<file path="src/rtl/uop_mem_responder_if.sv">
// External 8-bit memory bus between the uop memory responder and the memory system.
// Handshake: bus_rq is held high with stable bus_adr/bus_we/bus_dout until bus_ack is sampled on a rising clk; that edge completes the beat.
interface uop_bus_if #(
  parameter int unsigned ADDR_W = 16
);
  logic              bus_rq;
  logic              bus_we;
  logic [ADDR_W-1:0] bus_adr;
  logic [7:0]        bus_dout;
  logic [7:0]        bus_din;
  logic              bus_ack;

  modport master (
    output bus_rq, bus_we, bus_adr, bus_dout,
    input  bus_din, bus_ack
  );

  modport slave (
    input  bus_rq, bus_we, bus_adr, bus_dout,
    output bus_din, bus_ack
  );
endinterface

</file>
<file path="src/rtl/uop_mem_responder.sv">
// Memory-side responder for the uop execution stage: runs byte/word accesses as
// one or two little-endian beats on the 8-bit bus, stalls the stage, returns tagged read data.
module uop_mem_responder #(
  parameter int unsigned ADDR_W  = 16,
  parameter int unsigned TIMEOUT = 255
) (
  input  logic              clk,
  input  logic              a_rst,
  input  logic              mar_wr,
  input  logic [ADDR_W-1:0] mar_in,
  input  logic              mem_rq,
  input  logic              mem_rq_cmd,
  input  logic              mem_rq_width,
  input  logic              main_ex_mem,
  input  logic [15:0]       wr_data,
  output logic              stop,
  output logic              rd_valid,
  output logic [15:0]       rd_data,
  output logic              rd_main,
  output logic              bus_err,
  output logic [ADDR_W-1:0] mar,
  output logic [1:0]        state_dbg,
  uop_bus_if.master         bus
);

  localparam int unsigned CNT_W = (TIMEOUT < 2) ? 1 : $clog2(TIMEOUT + 1);

  typedef enum logic [1:0] {
    S_IDLE = 2'd0,
    S_LO   = 2'd1,
    S_HI   = 2'd2,
    S_DONE = 2'd3
  } state_t;

  state_t            state_q, state_d;
  logic [ADDR_W-1:0] mar_q, mar_d;
  logic              stop_q, stop_d;
  logic              rd_valid_q, rd_valid_d;
  logic [15:0]       rd_data_q, rd_data_d;
  logic              rd_main_q, rd_main_d;
  logic              bus_err_q, bus_err_d;
  logic              bus_rq_q, bus_rq_d;
  logic              bus_we_q, bus_we_d;
  logic [ADDR_W-1:0] bus_adr_q, bus_adr_d;
  logic [7:0]        bus_dout_q, bus_dout_d;
  logic [CNT_W-1:0]  cnt_q, cnt_d;
  logic              wide_q, wide_d;
  logic              tag_q, tag_d;
  logic [7:0]        wd_hi_q, wd_hi_d;
  logic [7:0]        lo_q, lo_d;

  logic [ADDR_W-1:0] eff_adr;
  logic              to_hit;

  // A uop that writes MAR and requests memory in the same cycle uses the new address.
  assign eff_adr = mar_wr ? mar_in : mar_q;
  assign to_hit  = (TIMEOUT != 0) && (32'(cnt_q) == TIMEOUT - 32'd1);

  always_comb begin
    state_d    = state_q;
    mar_d      = mar_q;
    stop_d     = stop_q;
    rd_valid_d = 1'b0;
    rd_data_d  = rd_data_q;
    rd_main_d  = rd_main_q;
    bus_err_d  = 1'b0;
    bus_rq_d   = bus_rq_q;
    bus_we_d   = bus_we_q;
    bus_adr_d  = bus_adr_q;
    bus_dout_d = bus_dout_q;
    cnt_d      = cnt_q;
    wide_d     = wide_q;
    tag_d      = tag_q;
    wd_hi_d    = wd_hi_q;
    lo_d       = lo_q;

    if (mar_wr && !stop_q) mar_d = mar_in;

    case (state_q)
      S_IDLE: begin
        if (mem_rq && !stop_q) begin
          state_d    = S_LO;
          stop_d     = 1'b1;
          bus_rq_d   = 1'b1;
          bus_we_d   = mem_rq_cmd;
          bus_adr_d  = eff_adr;
          bus_dout_d = wr_data[7:0];
          wd_hi_d    = wr_data[15:8];
          wide_d     = mem_rq_width;
          tag_d      = main_ex_mem;
          cnt_d      = '0;
        end
      end
      S_LO, S_HI: begin
        if (bus.bus_ack) begin
          cnt_d = '0;
          if (state_q == S_LO && wide_q) begin
            state_d    = S_HI;
            bus_adr_d  = bus_adr_q + ADDR_W'(1);
            bus_dout_d = wd_hi_q;
            lo_d       = bus.bus_din;
          end else begin
            state_d  = S_DONE;
            bus_rq_d = 1'b0;
            // rd_data is only replaced when a read fully completes, so an abort leaves it intact.
            if (!bus_we_q) begin
              rd_valid_d = 1'b1;
              rd_main_d  = tag_q;
              rd_data_d  = (state_q == S_HI) ? {bus.bus_din, lo_q} : {8'h00, bus.bus_din};
            end
          end
        end else if (to_hit) begin
          state_d   = S_IDLE;
          bus_rq_d  = 1'b0;
          stop_d    = 1'b0;
          bus_err_d = 1'b1;
          cnt_d     = '0;
        end else if (TIMEOUT != 0) begin
          cnt_d = cnt_q + CNT_W'(1);
        end
      end
      S_DONE: begin
        state_d = S_IDLE;
        stop_d  = 1'b0;
      end
      default: state_d = S_IDLE;
    endcase
  end

  always_ff @(posedge clk or negedge a_rst) begin
    if (!a_rst) begin
      state_q    <= S_IDLE;
      mar_q      <= '0;
      stop_q     <= 1'b0;
      rd_valid_q <= 1'b0;
      rd_data_q  <= '0;
      rd_main_q  <= 1'b0;
      bus_err_q  <= 1'b0;
      bus_rq_q   <= 1'b0;
      bus_we_q   <= 1'b0;
      bus_adr_q  <= '0;
      bus_dout_q <= '0;
      cnt_q      <= '0;
      wide_q     <= 1'b0;
      tag_q      <= 1'b0;
      wd_hi_q    <= '0;
      lo_q       <= '0;
    end else begin
      state_q    <= state_d;
      mar_q      <= mar_d;
      stop_q     <= stop_d;
      rd_valid_q <= rd_valid_d;
      rd_data_q  <= rd_data_d;
      rd_main_q  <= rd_main_d;
      bus_err_q  <= bus_err_d;
      bus_rq_q   <= bus_rq_d;
      bus_we_q   <= bus_we_d;
      bus_adr_q  <= bus_adr_d;
      bus_dout_q <= bus_dout_d;
      cnt_q      <= cnt_d;
      wide_q     <= wide_d;
      tag_q      <= tag_d;
      wd_hi_q    <= wd_hi_d;
      lo_q       <= lo_d;
    end
  end

  assign stop         = stop_q;
  assign rd_valid     = rd_valid_q;
  assign rd_data      = rd_data_q;
  assign rd_main      = rd_main_q;
  assign bus_err      = bus_err_q;
  assign mar          = mar_q;
  assign state_dbg    = state_q;
  assign bus.bus_rq   = bus_rq_q;
  assign bus.bus_we   = bus_we_q;
  assign bus.bus_adr  = bus_adr_q;
  assign bus.bus_dout = bus_dout_q;

endmodule

</file>
<file path="src/flat_wrapper.sv">
// flat-port wrapper written by rule: the top's interface ports become plain ports
module uop_mem_responder_flat 
#(
  parameter int unsigned ADDR_W  = 16,
  parameter int unsigned TIMEOUT = 255
)
  (clk, a_rst, mar_wr, mar_in, mem_rq, mem_rq_cmd, mem_rq_width, main_ex_mem, wr_data, stop, rd_valid, rd_data, rd_main, bus_err, mar, state_dbg, bus_bus_rq, bus_bus_we, bus_bus_adr, bus_bus_dout, bus_bus_din, bus_bus_ack);
  uop_bus_if #(.ADDR_W(ADDR_W)) bus_i ();
  input  logic clk;
  input  logic a_rst;
  input  logic mar_wr;
  input  logic [ADDR_W-1:0] mar_in;
  input  logic mem_rq;
  input  logic mem_rq_cmd;
  input  logic mem_rq_width;
  input  logic main_ex_mem;
  input  logic [15:0] wr_data;
  output logic stop;
  output logic rd_valid;
  output logic [15:0] rd_data;
  output logic rd_main;
  output logic bus_err;
  output logic [ADDR_W-1:0] mar;
  output logic [1:0] state_dbg;
  output wire logic [$bits(bus_i.bus_rq)-1:0] bus_bus_rq;
  output wire logic [$bits(bus_i.bus_we)-1:0] bus_bus_we;
  output wire logic [$bits(bus_i.bus_adr)-1:0] bus_bus_adr;
  output wire logic [$bits(bus_i.bus_dout)-1:0] bus_bus_dout;
  input wire logic [$bits(bus_i.bus_din)-1:0] bus_bus_din;
  input wire logic [$bits(bus_i.bus_ack)-1:0] bus_bus_ack;
  assign bus_bus_rq = bus_i.bus_rq;
  assign bus_bus_we = bus_i.bus_we;
  assign bus_bus_adr = bus_i.bus_adr;
  assign bus_bus_dout = bus_i.bus_dout;
  assign bus_i.bus_din = bus_bus_din;
  assign bus_i.bus_ack = bus_bus_ack;
  uop_mem_responder #(.ADDR_W(ADDR_W), .TIMEOUT(TIMEOUT)) u_core (.clk(clk), .a_rst(a_rst), .mar_wr(mar_wr), .mar_in(mar_in), .mem_rq(mem_rq), .mem_rq_cmd(mem_rq_cmd), .mem_rq_width(mem_rq_width), .main_ex_mem(main_ex_mem), .wr_data(wr_data), .stop(stop), .rd_valid(rd_valid), .rd_data(rd_data), .rd_main(rd_main), .bus_err(bus_err), .mar(mar), .state_dbg(state_dbg), .bus(bus_i));
endmodule
</file>
<file path="config.mk">
export PLATFORM = asap7
export DESIGN_NAME = uop_mem_responder_flat
export DESIGN_NICKNAME = d
export VERILOG_FILES = /design/src/rtl/uop_mem_responder_if.sv /design/src/rtl/uop_mem_responder.sv /design/src/flat_wrapper.sv
export SDC_FILE = /design/constraint.sdc
export NUM_CORES = 1
export LEC_CHECK = 0
export ABC_AREA = 1
export BUFFER_PORTS_ARGS = -buffer_cell BUFx2_ASAP7_75t_R
export CELL_PAD_IN_SITES_DETAIL_PLACEMENT = 2
export CELL_PAD_IN_SITES_GLOBAL_PLACEMENT = 2
export CORE_MARGIN = 1
export CORE_UTILIZATION = 39
export CORNER = BC
export DETAILED_ROUTE_END_ITERATION = 8
export GPL_TIMING_DRIVEN = 0
export PLACE_DENSITY_LB_ADDON = 0.1
export SKIP_CTS_REPAIR_TIMING = 1
export SYNTH_ARGS = -nofsm -noshare
export SYNTH_HDL_FRONTEND = slang
export SYNTH_SLANG_ARGS = --single-unit
</file>
<file path="constraint.sdc">
# times in ps, capacitances in fF
create_clock -name clk -period 366 [get_ports clk]
set_input_delay 36.6 -clock clk [delete_from_list [all_inputs] [get_ports clk]]
set_output_delay 36.6 -clock clk [all_outputs]
set_load 5 [all_outputs]
</file>
Yosys cells after proc, flatten, opt, wreduce, memory -nomap -nowiden. Index checks and enable logic that the tools add are counted.

Flip-flop bits (word level): 90. Bits in latches: 0. Memory bits (writable): 0. Bits in read-only memories: 0. Input bits: 48. Memories kept: 0.

Add/sub/neg operators: 2. Multiply operators: 0. Div/mod/pow operators: 0. Magnitude comparators: 0. Equality and inequality tests: 11. Shifts and indexed selects: 0. Muxes and demuxes: 33. Bitwise logic cells: 2. Reductions and logical operators: 15.

Operator list (number): 16-bit two-way mux (5); 8-bit two-way mux (6); 16-bit case mux with 2 select lines (1); 8-bit case mux with 2 select lines (2); 16-bit by 1-bit adder with 16-bit output (second input constant) (1); 1-bit two-way mux (13); 4-bit AND reduction (3); 8-bit by 1-bit adder with 8-bit output (second input constant) (1); 8-bit == test (second input constant) (1); 2-bit two-way mux (3); 2-bit by 1-bit != test with 1-bit output (second input constant) (3); 2-bit case mux with 3 select lines (1); 2-bit AND reduction (3); 3-bit AND reduction (2); 2-bit == test (second input constant) (2); 2-bit != test (second input constant) (2); 1-bit logical AND (3); 3-bit by 2-bit != test with 1-bit output (second input constant) (1); 3-bit != test (second input constant) (1); 1-bit case mux with 3 select lines (1); 2-bit by 1-bit == test with 1-bit output (second input constant) (1); 2-bit logical NOT (1); 1-bit NOT (2); 1-bit case mux with 2 select lines (1); 3 further kinds (3).

Logic depth before layout (Yosys ltp). Gate-level depths: netlist of run 1.

Word-level depth: 5. Depth in mapped cells: 10.

Worst setup path after synthesis of run 1. OpenSTA, ideal clock, no wires.

Path kind: reg2reg. From: register u_core.state_q[1], in the netlist u_core.state_dbg[1]. To: register u_core.rd_data_q[10], in the netlist u_core.rd_data[10]. Setup time: 15.3 ps. Arrival: 199.4 ps. Required time: 350.7 ps. Path slack: 151.4 ps. Stages on the path, launching flop included: 9. Clock period less this slack: 214.6 ps. Cell sequence: DFFASRHQNx1 -> INVx2 -> NAND2x2 -> NAND2x2 -> AND2x4 -> NAND2x2 -> NOR2x2 -> BUFx3 -> OAI21x1.

Word-level cells in the longest chain between the ends: 4. Elaborated cells on any way between the ends: 7.

RTL lines: start, declared (RTL line uop_mem_responder.sv:35) `state_t state_q, state_d;`; start signal, assigned (RTL line uop_mem_responder.sv:149) `state_q <= state_d;`; 2-bit by 1-bit == test with 1-bit output (RTL line uop_mem_responder.sv:79, uop_mem_responder.sv:97); 1-bit logical AND (RTL line uop_mem_responder.sv:97) `if (state_q == S_LO && wide_q) begin`; 1-bit NOT (no source line); 4-bit AND reduction (no source line); end signal, assigned (RTL line uop_mem_responder.sv:153) `rd_data_q <= rd_data_d;`; end, declared (RTL line uop_mem_responder.sv:39) `logic [15:0] rd_data_q, rd_data_d;`.

Parallel ways exist; a longest one is shown, timed or not. A chain may end at the register's enable or synchronous reset.

Worst setup path after layout of run 1.
From: register u_core.state_q[1], in the netlist u_core.state_dbg[1]. To: register u_core.rd_data_q[7], in the netlist u_core.rd_data[7].

Same word-level chain as after synthesis.

==> parameters.txt, run 1 <==
Parameter                              Value

Yosys
  Cells taking the most area after synthesis    DFFASRHQNx1_ASAP7_75t_R, NOR2x1_ASAP7_75t_R, NAND2x1_ASAP7_75t_R, AO21x1_ASAP7_75t_R, OAI21x1_ASAP7_75t_R
  Number of standard cells after synthesis    578
  Mapped cell area    76.4 µm²
  Portion of the post-synthesis area used by sequential elements    0.446
  Mean instance size in the synthesized netlist    0.132 µm²
  Post-synth top area share    0.446
  Number of warnings reported in the yosys synthesis log    1
  Dominant cell type by area after synthesis    DFFASRHQNx1_ASAP7_75t_R
  Number of storage elements in the synthesis netlist    90
  Yosys cell types    28

Global routing
  Total global routing overflow    0
  First-pass GRT wire length    2980 µm
  Global router's overall resource usage    0.0900
  Vias in the first global route    5831
  Maximum number of pins on one net before global-route repair    40

Setup path
  CP cell instances    INVx2 -> NAND2x2 -> NAND2x2 -> AND2x4 -> NAND2x2 -> NOR2x2 -> BUFx3 -> OAI21x1
  Crit Path Class    flip-flop to flip-flop
  Number of cells on the critical path    8
  Critical path buffer and inverter count    2
  Setup slack of the worst register-to-register path    137 ps
  Type of destination of the critical path    flip-flop
  Data required, critical path    401 ps
  Worst reg2reg path endpoint    u_core.rd_data[7]
  Launching element type of the critical path    flip-flop
  Launch point of the worst reg-to-reg path    u_core.state_dbg[1]
  CP max stage cell    DFFASRHQNx1_ASAP7_75t_R
  Crit-path max cell delay    56 ps
  Critical-path maximum fanout    10
  Reg2Reg Depth    8
  Most common cell type on the critical path    NAND2x2_ASAP7_75t_R
  Largest delay share family, worst path    simple AND/OR/NAND/NOR gates
  Data arrival time of the critical path    264 ps

Status
  Outcome    complete, no violations

Floorplanning
  Chip height    16.0 µm
  Die Area    256 µm²
  Width of the die    16.0 µm
  Count of pins on the block boundary    112
  Starting density of the core    0.398
  Row cnt    51
  CORE AREA    192 µm²

Clock tree
  Insertion delay to the later sink of the worst-skew pair    49 ps
  Clock tree from TritonCTS    done
  Clock Sinks    90
  Clock Tree Root    BUFx4_ASAP7_75t_R
  Number of buffers added by the clock tree synthesis step    9
  Maximum number of buffers from clock root to sink    2
  Clock slew at the register clock pins of the worst setup and hold paths    20 ps
  CTS H-tree depth    3

Finish
  Final Non-Filler Cells    926
  Layout Nets    868
  Area growth from synthesis to layout    25.4%
  Fraction of final layout cells sized beyond drive strength 1    0.289
  Diode insertion count for antenna repair    0

STA
  Unrepaired setup endpoints after global routing    no
  Worst Skew    3.26 ps
  Number of hold-slack violations in the final timing report    0
  Total Negative Setup Slacks    0 ps
  Achievable frequency    4370 MHz
  Worst-Margin Slew    100 ps
  Min Hold Slack    3.25 ps
  Final Cycle Share    0.626
  Number of setup violations in the final report    0
  Slew headroom    0.687
  Number of max-slew violations in the final report    0
  Minimum period implied by the final worst setup slack    229 ps

Place
  Placed cell count    881
  Placer congestion estimate    0.550
  Detailed-placement wirelength estimate    1470 µm
  Port-buffer cells    110

Detailed routing
  Sum of routed wire length over all layers    1930 µm
  Starting DRC count in detailed routing    50
  Final routed DRC violation total    0
  First drt pass iteration count    3
  Vias after detailed routing    5675
  Vias per inst    6.13
  Post-route ant nets    0
  Average wire length per cell after detail routing    2.08 µm

Power
  Peak VDD IR    0.00396 V
  Pwr Density    25100 nW/µm²
  Pleak    44.2 nW

Hold path
  Worst Hold Class    input pin to flip-flop
  Worst Hold Path EP    u_core.lo_q[1]
  Critical hold path startpoint    bus_bus_din[1]
  Worst Hold Depth    2

Run
  Maximum capacitance violations    0
==> placed cells by master, fill, tap and decap left out, types with 9 or more instances in the layout <==
master / instances
OA21x2_ASAP7_75t_R: 29
AOI21x1_ASAP7_75t_R: 22
AO21x1_ASAP7_75t_R: 67
DFFASRHQNx1_ASAP7_75t_R: 90
BUFx4_ASAP7_75t_R: 9
NOR2x1_ASAP7_75t_R: 99
TIEHIx1_ASAP7_75t_R: 90
NAND2x1_ASAP7_75t_R: 86
OAI21x1_ASAP7_75t_R: 36
BUFx2_ASAP7_75t_R: 163
INVx1_ASAP7_75t_R: 78
==> flip-flops by register name, indices dropped and copies added, names as in the netlist, 2 cells and up <==
register / cells
u_core.bus.bus_dout: 8
u_core.rd_data: 16
u_core.bus.bus_adr: 16
u_core.wd_hi_q: 8
u_core.state_dbg: 2
u_core.mar: 16
u_core.lo_q: 8
u_core.cnt_q: 8
==> power breakdown <==
group	switching [mW]	total, mW	leakage, nW	internal, mW
logic	0.860	1.40	32.5	0.543
clock network	0.128	0.238	1.37	0.110
registers	0.171	0.769	10.4	0.599
total	1.16	2.41	44.2	1.25
==> cell type report <==
type	count	area [µm²]
Buffer	27	2.17
Clock buffer	14	1.65
Clock inverter	1	0.0875
Fill cell	1406	96.0
Inverter	82	3.67
Multi-Input combinational cell	378	36.4
Sequential cell	90	34.1
Tap cell	102	2.97
Tie cell	90	3.94
Timing Repair Buffer	142	10.8
==> cell families (layout without fill, tap and decap cells) <==
group           count (synthesis)  after routing  synth area share
other cells                     1             90          0.000572
flops                          90             90             0.446
xor+xnor                        4              4           0.00839
simple gates                  214            214             0.253
compound gates                160            160             0.216
buf+inv                       109            266            0.0765
==> worst reg2reg max path, stage delays in order (launching register included) <==
cell	delay [ps]
DFFASRHQNx1_ASAP7_75t_R	56
INVx2_ASAP7_75t_R	15
NAND2x2_ASAP7_75t_R	22
NAND2x2_ASAP7_75t_R	24
AND2x4_ASAP7_75t_R	25
NAND2x2_ASAP7_75t_R	11
NOR2x2_ASAP7_75t_R	19
BUFx3_ASAP7_75t_R	30
OAI21x1_ASAP7_75t_R	14
==> stage by stage <==
stage	power (mW)	utilization	area [µm²]	setup WS [ps]
2_1_floorplan	1.88	-	80.3	151
3_3_place_gp	2.16	0.476	91.3	143
3_5_place_dp	2.19	0.479	92.0	139
4_1_cts	2.42	0.488	93.7	136
5_1_grt	2.50	0.500	95.9	126
6_report	2.41	0.500	95.9	137
==> how the worst max path moves through the flow <==
stage                             start                  to  slack, ps
finish              u_core.state_dbg[1]   u_core.rd_data[7]        137
global route        u_core.state_dbg[1]   u_core.rd_data[7]        126
detailed placement  u_core.state_dbg[1]   u_core.rd_data[6]        139
global placement    u_core.state_dbg[1]   u_core.rd_data[6]        143
floorplan           u_core.state_dbg[1]  u_core.rd_data[10]        151
CTS                 u_core.state_dbg[1]   u_core.rd_data[6]        136
==> cell usage after synthesis (all sizes together) <==
cell and number:
AOI211 1, OAI21 36, AND2 9, XNOR2 1, TIEHI 1, XOR2 3
AOI22 3, OA21 29, AOI21 22, DFFASRHQN 90, NAND2 90, BUF 27
NOR2 100, AO21 67, NAND3 3, INV 82, OR2 3, AO22 1
AND3 8, AND4 1, OAI22 1
==> layer usage <==
layer	global-route usage	vias to the layer above	routed length [µm]
M7	0	-	0
M6	0	0	0
M5	0.0315	0	75
M4	0.0246	72	117
M3	0.186	228	979
M2	0.196	3176	756
M1	-	2199	-
Note: power is estimated with default switching activity, not from simulation.
==> inputs of run 2 (changes only) <==
- CORE_UTILIZATION: 39 -> 33
- clock period: 366 -> 205 ps (I/O delays scaled with it)
==> run 2 against run 1 <==
Count of clock-buffer cells in the layout down 3. Critical path depth stayed put. Routed wire length up 4.7%. Flip-flop and latch count is the same. Non-clock buffer count is 65 higher. Final area increased by 6.1%. Critical endpoint is now u_core.bus.bus_adr[5].
==> parameters.txt, run 2 (synthesized netlist as in run 1, its figures left out) <==
Parameter                              Value

Floorplanning
  Die Area    296 µm²
  Count of pins on the block boundary    112
  Row cnt    56
  Starting density of the core    0.333
  Width of the die    17.2 µm
  Chip height    17.2 µm
  CORE AREA    229 µm²

Detailed routing
  Vias after detailed routing    5999
  Starting DRC count in detailed routing    114
  First drt pass iteration count    2
  Vias per inst    5.98
  Average wire length per cell after detail routing    2.01 µm
  Post-route ant nets    0
  Sum of routed wire length over all layers    2020 µm
  Final routed DRC violation total    0

Clock tree
  Maximum number of buffers from clock root to sink    2
  Clock Sinks    90
  Clock slew at the register clock pins of the worst setup and hold paths    21 ps
  Number of buffers added by the clock tree synthesis step    9
  Clock Tree Root    BUFx4_ASAP7_75t_R
  Insertion delay to the later sink of the worst-skew pair    50 ps
  Clock tree from TritonCTS    done
  CTS H-tree depth    3

Power
  Clock share of power    0.093
  Internal cell power    2.30 mW
  Share of power burned in combinational logic    0.597
  Pwr Density    43400 nW/µm²
  Share of total power in sequential cells    0.310
  Tot Pwr    4.42 mW
  Peak VDD IR    0.00902 V
  Pleak    48.4 nW
  Sw frac    0.480
  Switching power    2.12 mW

STA
  Number of max-slew violations in the final report    0
  Final Cycle Share    0.974
  Worst-Margin Slew    69.0 ps
  Min Hold Slack    3.77 ps
  Slew headroom    0.784
  Achievable frequency    5010 MHz
  Number of hold-slack violations in the final timing report    0
  Minimum period implied by the final worst setup slack    200 ps
  Total Negative Setup Slacks    0 ps
  Worst Skew    4.32 ps
  Number of setup violations in the final report    0
  Unrepaired setup endpoints after global routing    yes

Setup path
  Launching element type of the critical path    flip-flop
  Launch point of the worst reg-to-reg path    u_core.state_dbg[1]
  Crit Path Class    flip-flop to flip-flop
  Type of destination of the critical path    flip-flop
  Data required, critical path    240 ps
  Data arrival time of the critical path    235 ps
  Startpoint of the most critical setup path    u_core.state_dbg[1]
  Critical-path maximum fanout    10

Global routing
  Total global routing overflow    0
  First-pass GRT wire length    2980 µm
  Vias in the first global route    5840
  Global router's overall resource usage    0.0781
  Maximum number of pins on one net before global-route repair    40

Finish
  Fraction of final layout cells sized beyond drive strength 1    0.346
  Layout filler cell count    1574
  Diode insertion count for antenna repair    0
  Most frequent standard cell in the layout excluding fill and tap cells    BUFx2_ASAP7_75t_R
  Area growth from synthesis to layout    33.2%
  Layout Nets    934
  Most frequent cells in the layout    BUFx2_ASAP7_75t_R, NOR2x1_ASAP7_75t_R, DFFASRHQNx1_ASAP7_75t_R, TIEHIx1_ASAP7_75t_R, NAND2x1_ASAP7_75t_R

Place
  Placer congestion estimate    0.524
  Detailed-placement wirelength estimate    1470 µm
  Port-buffer cells    110

Hold path
  Worst Hold Class    input pin to flip-flop
  Critical hold path startpoint    bus_bus_ack

Status
  Outcome    complete, no violations

Run
  Maximum capacitance violations    0
## run 2: routing by layer
layer | routed length (µm) | up-vias | track usage
M7 | 0 | - | 0
M4 | 106 | 68 | 0.0241
M2 | 821 | 3386 | 0.174
M3 | 1040 | 212 | 0.162
M5 | 49 | 0 | 0.0202
M1 | - | 2333 | -
M6 | 0 | 0 | 0
## run 2: power groups by stage
stage	sequential, mW	combinational [mW]	clock (mW)
CTS	1.37	2.52	0.421
floorplan	1.35	2.01	0
global route	1.39	2.77	0.438
global placement	1.39	2.48	0
detailed placement	1.39	2.52	0
finish	1.37	2.64	0.412
## run 2: cell type report
| type | instances | area, µm² | area share |
|---|---|---|---|
| Timing Repair Buffer | 208 | 15.9 | 0.156 |
| Clock inverter | 5 | 0.437 | 0.00430 |
| Tie cell | 90 | 3.94 | 0.0387 |
| Tap cell | 112 | 3.27 | 0.0321 |
| Sequential cell | 90 | 34.1 | 0.335 |
| Buffer | 26 | 2.51 | 0.0246 |
| Multi-Input combinational cell | 379 | 36.7 | 0.361 |
| Clock buffer | 11 | 1.22 | 0.0120 |
| Inverter | 82 | 3.70 | 0.0364 |
## run 2: final timing paths
check | end | slack (ps) | depth (start not counted)
setup / recovery | u_core.bus.bus_adr[5] | 5 | 8
hold / removal | u_core.bus_err | 4 | 4
setup reg to reg | u_core.bus.bus_adr[5] | 5 | 8
hold reg to reg | u_core.rd_data[14] | 38 | 1
max in group asynchronous | u_core.wd_hi_q[0] | 168 | 4
min in group asynchronous | u_core.mar[11] | 6 | 4
## run 2: per-stage QoR
step / setup slack, ps / util / std cells / instance area (µm²)
floorplan: -4.92 / - / 667 / 80.4
global placement: -17.6 / 0.400 / 889 / 91.7
detailed placement: -21.0 / 0.402 / 891 / 92.3
CTS: -24.5 / 0.410 / 907 / 94.0
global route: -1.87 / 0.444 / 1003 / 102
finish: 5.34 / 0.444 / 1003 / 102
## run 2: worst max-delay path, cell delays in order (launching register included)
cell and delay (ps):
DFFASRHQNx1_ASAP7_75t_R 53, BUFx3_ASAP7_75t_R 20, NAND2x2_ASAP7_75t_R 13, NOR2x1_ASAP7_75t_R 12
NAND2x1_ASAP7_75t_R 20, NAND2x2_ASAP7_75t_R 15, BUFx4f_ASAP7_75t_R 24, AO21x1_ASAP7_75t_R 21
OAI21x1_ASAP7_75t_R 6
==> inputs of run 3 (changes only) <==
- CORE_MARGIN: 1 -> 1.5
- CTS_BUF_LIST: not set -> BUFx16f_ASAP7_75t_R
- HOLD_SLACK_MARGIN: not set -> 3.0
==> run 3 against run 2 <==
Die area increased by 12%. Routed wire length decreased by 1.8%. Flip-flop and latch count unchanged. Non-clock buffer count decreased by 45. Clock power increased by 73%. First-iteration DRC count decreased by 32%.
==> parameters.txt, run 3 (synthesized netlist as in run 1, its figures left out) <==
Parameter                              Value

Place
  Placer congestion estimate    0.520
  Detailed-placement wirelength estimate    1510 µm
  Worst setup slack after placement    -17.9 ps
  Port-buffer cells    110

Detailed routing
  Sum of routed wire length over all layers    1980 µm
  Starting DRC count in detailed routing    77
  First drt pass iteration count    2
  Vias after detailed routing    5806
  Post-route ant nets    0
  Average wire length per cell after detail routing    2.07 µm
  Final routed DRC violation total    0
  Vias per inst    6.07

STA
  Worst setup slack after layout    8.04 ps
  Unrepaired setup endpoints after global routing    yes
  Total Negative Setup Slacks    0 ps
  Worst Skew    4.11 ps
  Final Cycle Share    0.961
  Number of hold-slack violations in the final timing report    0
  Worst-Margin Slew    66.4 ps
  Slew headroom    0.793
  Number of setup violations in the final report    0
  Achievable frequency    5080 MHz
  Number of max-slew violations in the final report    0
  Minimum period implied by the final worst setup slack    197 ps

Finish
  Final design utilization    0.445
  Layout Nets    889
  Area growth from synthesis to layout    31.1%
  Most frequent cells in the layout    BUFx2_ASAP7_75t_R, NOR2x1_ASAP7_75t_R, DFFASRHQNx1_ASAP7_75t_R, TIEHIx1_ASAP7_75t_R, NAND2x1_ASAP7_75t_R
  Most frequent standard cell in the layout excluding fill and tap cells    BUFx2_ASAP7_75t_R
  Diode insertion count for antenna repair    0
  Fraction of final layout cells sized beyond drive strength 1    0.311
  Layout filler cell count    1556

Clock tree
  Clock tree from TritonCTS    done
  Maximum number of buffers from clock root to sink    2
  Clock slew at the register clock pins of the worst setup and hold paths    9 ps
  CTS H-tree depth    3
  Number of buffers added by the clock tree synthesis step    9
  Insertion delay to the later sink of the worst-skew pair    40 ps
  Clock Tree Root    BUFx16f_ASAP7_75t_R
  Clock Sinks    90

Setup path
  Data required, critical path    228 ps
  Launching element type of the critical path    flip-flop
  Launch point of the worst reg-to-reg path    u_core.state_dbg[1]
  CP cell instances    BUFx3 -> NAND2x2 -> NOR2x1 -> NAND2x1 -> NAND2x2 -> BUFx4f -> AO21x1 -> OAI21x1
  Most common cell type on the critical path    NAND2x2_ASAP7_75t_R
  Crit-path max cell delay    48 ps
  CP max stage cell    DFFASRHQNx1_ASAP7_75t_R
  Type of destination of the critical path    flip-flop
  Data arrival time of the critical path    220 ps
  Crit Path Class    flip-flop to flip-flop
  Critical-path maximum fanout    10
  Startpoint of the most critical setup path    u_core.state_dbg[1]

Power
  Peak VDD IR    0.0106 V
  Pwr Density    46900 nW/µm²
  Pleak    48.5 nW

Floorplanning
  Width of the die    18.2 µm
  Chip height    18.2 µm
  CORE AREA    225 µm²
  Starting density of the core    0.339
  Die Area    332 µm²
  Row cnt    55
  Count of pins on the block boundary    112

Hold path
  Worst Hold Class    input pin to flip-flop
  Critical hold path startpoint    bus_bus_ack

Global routing
  Most heavily used metal layer in global routing    M2
  Global router's overall resource usage    0.0712
  Total global routing overflow    0
  M3 global-route usage    0.144
  M4 global-route usage    0.0238
  First-pass GRT wire length    3010 µm
  Vias in the first global route    5703
  M2 Resource Use GR    0.161
  Maximum number of pins on one net before global-route repair    40

Status
  Outcome    complete, no violations

Run
  Maximum capacitance violations    0
-- run 3: layer usage --
layer	routed length, µm	up-vias
M5	83	0
M4	132	76
M2	810	3264
M7	0	-
M3	957	223
M6	0	0
M1	-	2243
-- run 3: worst max-delay path, delay by kind of cell, from the launching register on --
family          cells  cell delay, ps
compound gates      2              28
buf+inv             2              44
flops               1              48
simple gates        4              60
-- run 3: stage by stage --
| step | total power [mW] | hold WS [ps] | area (µm²) | cells |
|---|---|---|---|---|
| after floorplan | 3.37 | 3.60 | 80.4 | 667 |
| after global placement | 3.87 | 36.5 | 91.6 | 887 |
| after detailed placement | 3.91 | 27.5 | 92.3 | 889 |
| after CTS | 4.63 | -15.6 | 95.7 | 905 |
| after global routing | 4.89 | 3.50 | 100 | 956 |
| final | 4.70 | 5.10 | 100 | 956 |
-- run 3: final timing paths --
check                                              end  slack [ps]  depth (start not counted)
worst max-delay path             u_core.bus.bus_adr[8]           8                          8
worst min-delay path                    u_core.bus_err           5                          3
worst max register to register   u_core.bus.bus_adr[8]           8                          8
worst min register to register      u_core.rd_data[14]          38                          1
max in group asynchronous       u_core.bus.bus_adr[14]         165                          3
min in group asynchronous              u_core.cnt_q[7]           7                          3
-- run 3: area by class of cell --
type	instances	area [µm²]	share of cell area
Sequential cell	90	34.1	0.341
Buffer	26	2.49	0.0249
Clock inverter	7	0.539	0.00538
Clock buffer	9	2.89	0.0288
Timing Repair Buffer	163	12.6	0.126
Tap cell	110	3.21	0.0320
Tie cell	90	3.94	0.0393
Inverter	82	3.70	0.0370
Multi-Input combinational cell	379	36.7	0.366
-- run 3: where the power goes --
group          total (mW)  leakage, nW  internal, mW  switching, mW
clock               0.713         3.31         0.416          0.297
combinational        2.61         34.8          1.05           1.56
sequential           1.38         10.4          1.08          0.300
total                4.70         48.5          2.54           2.16
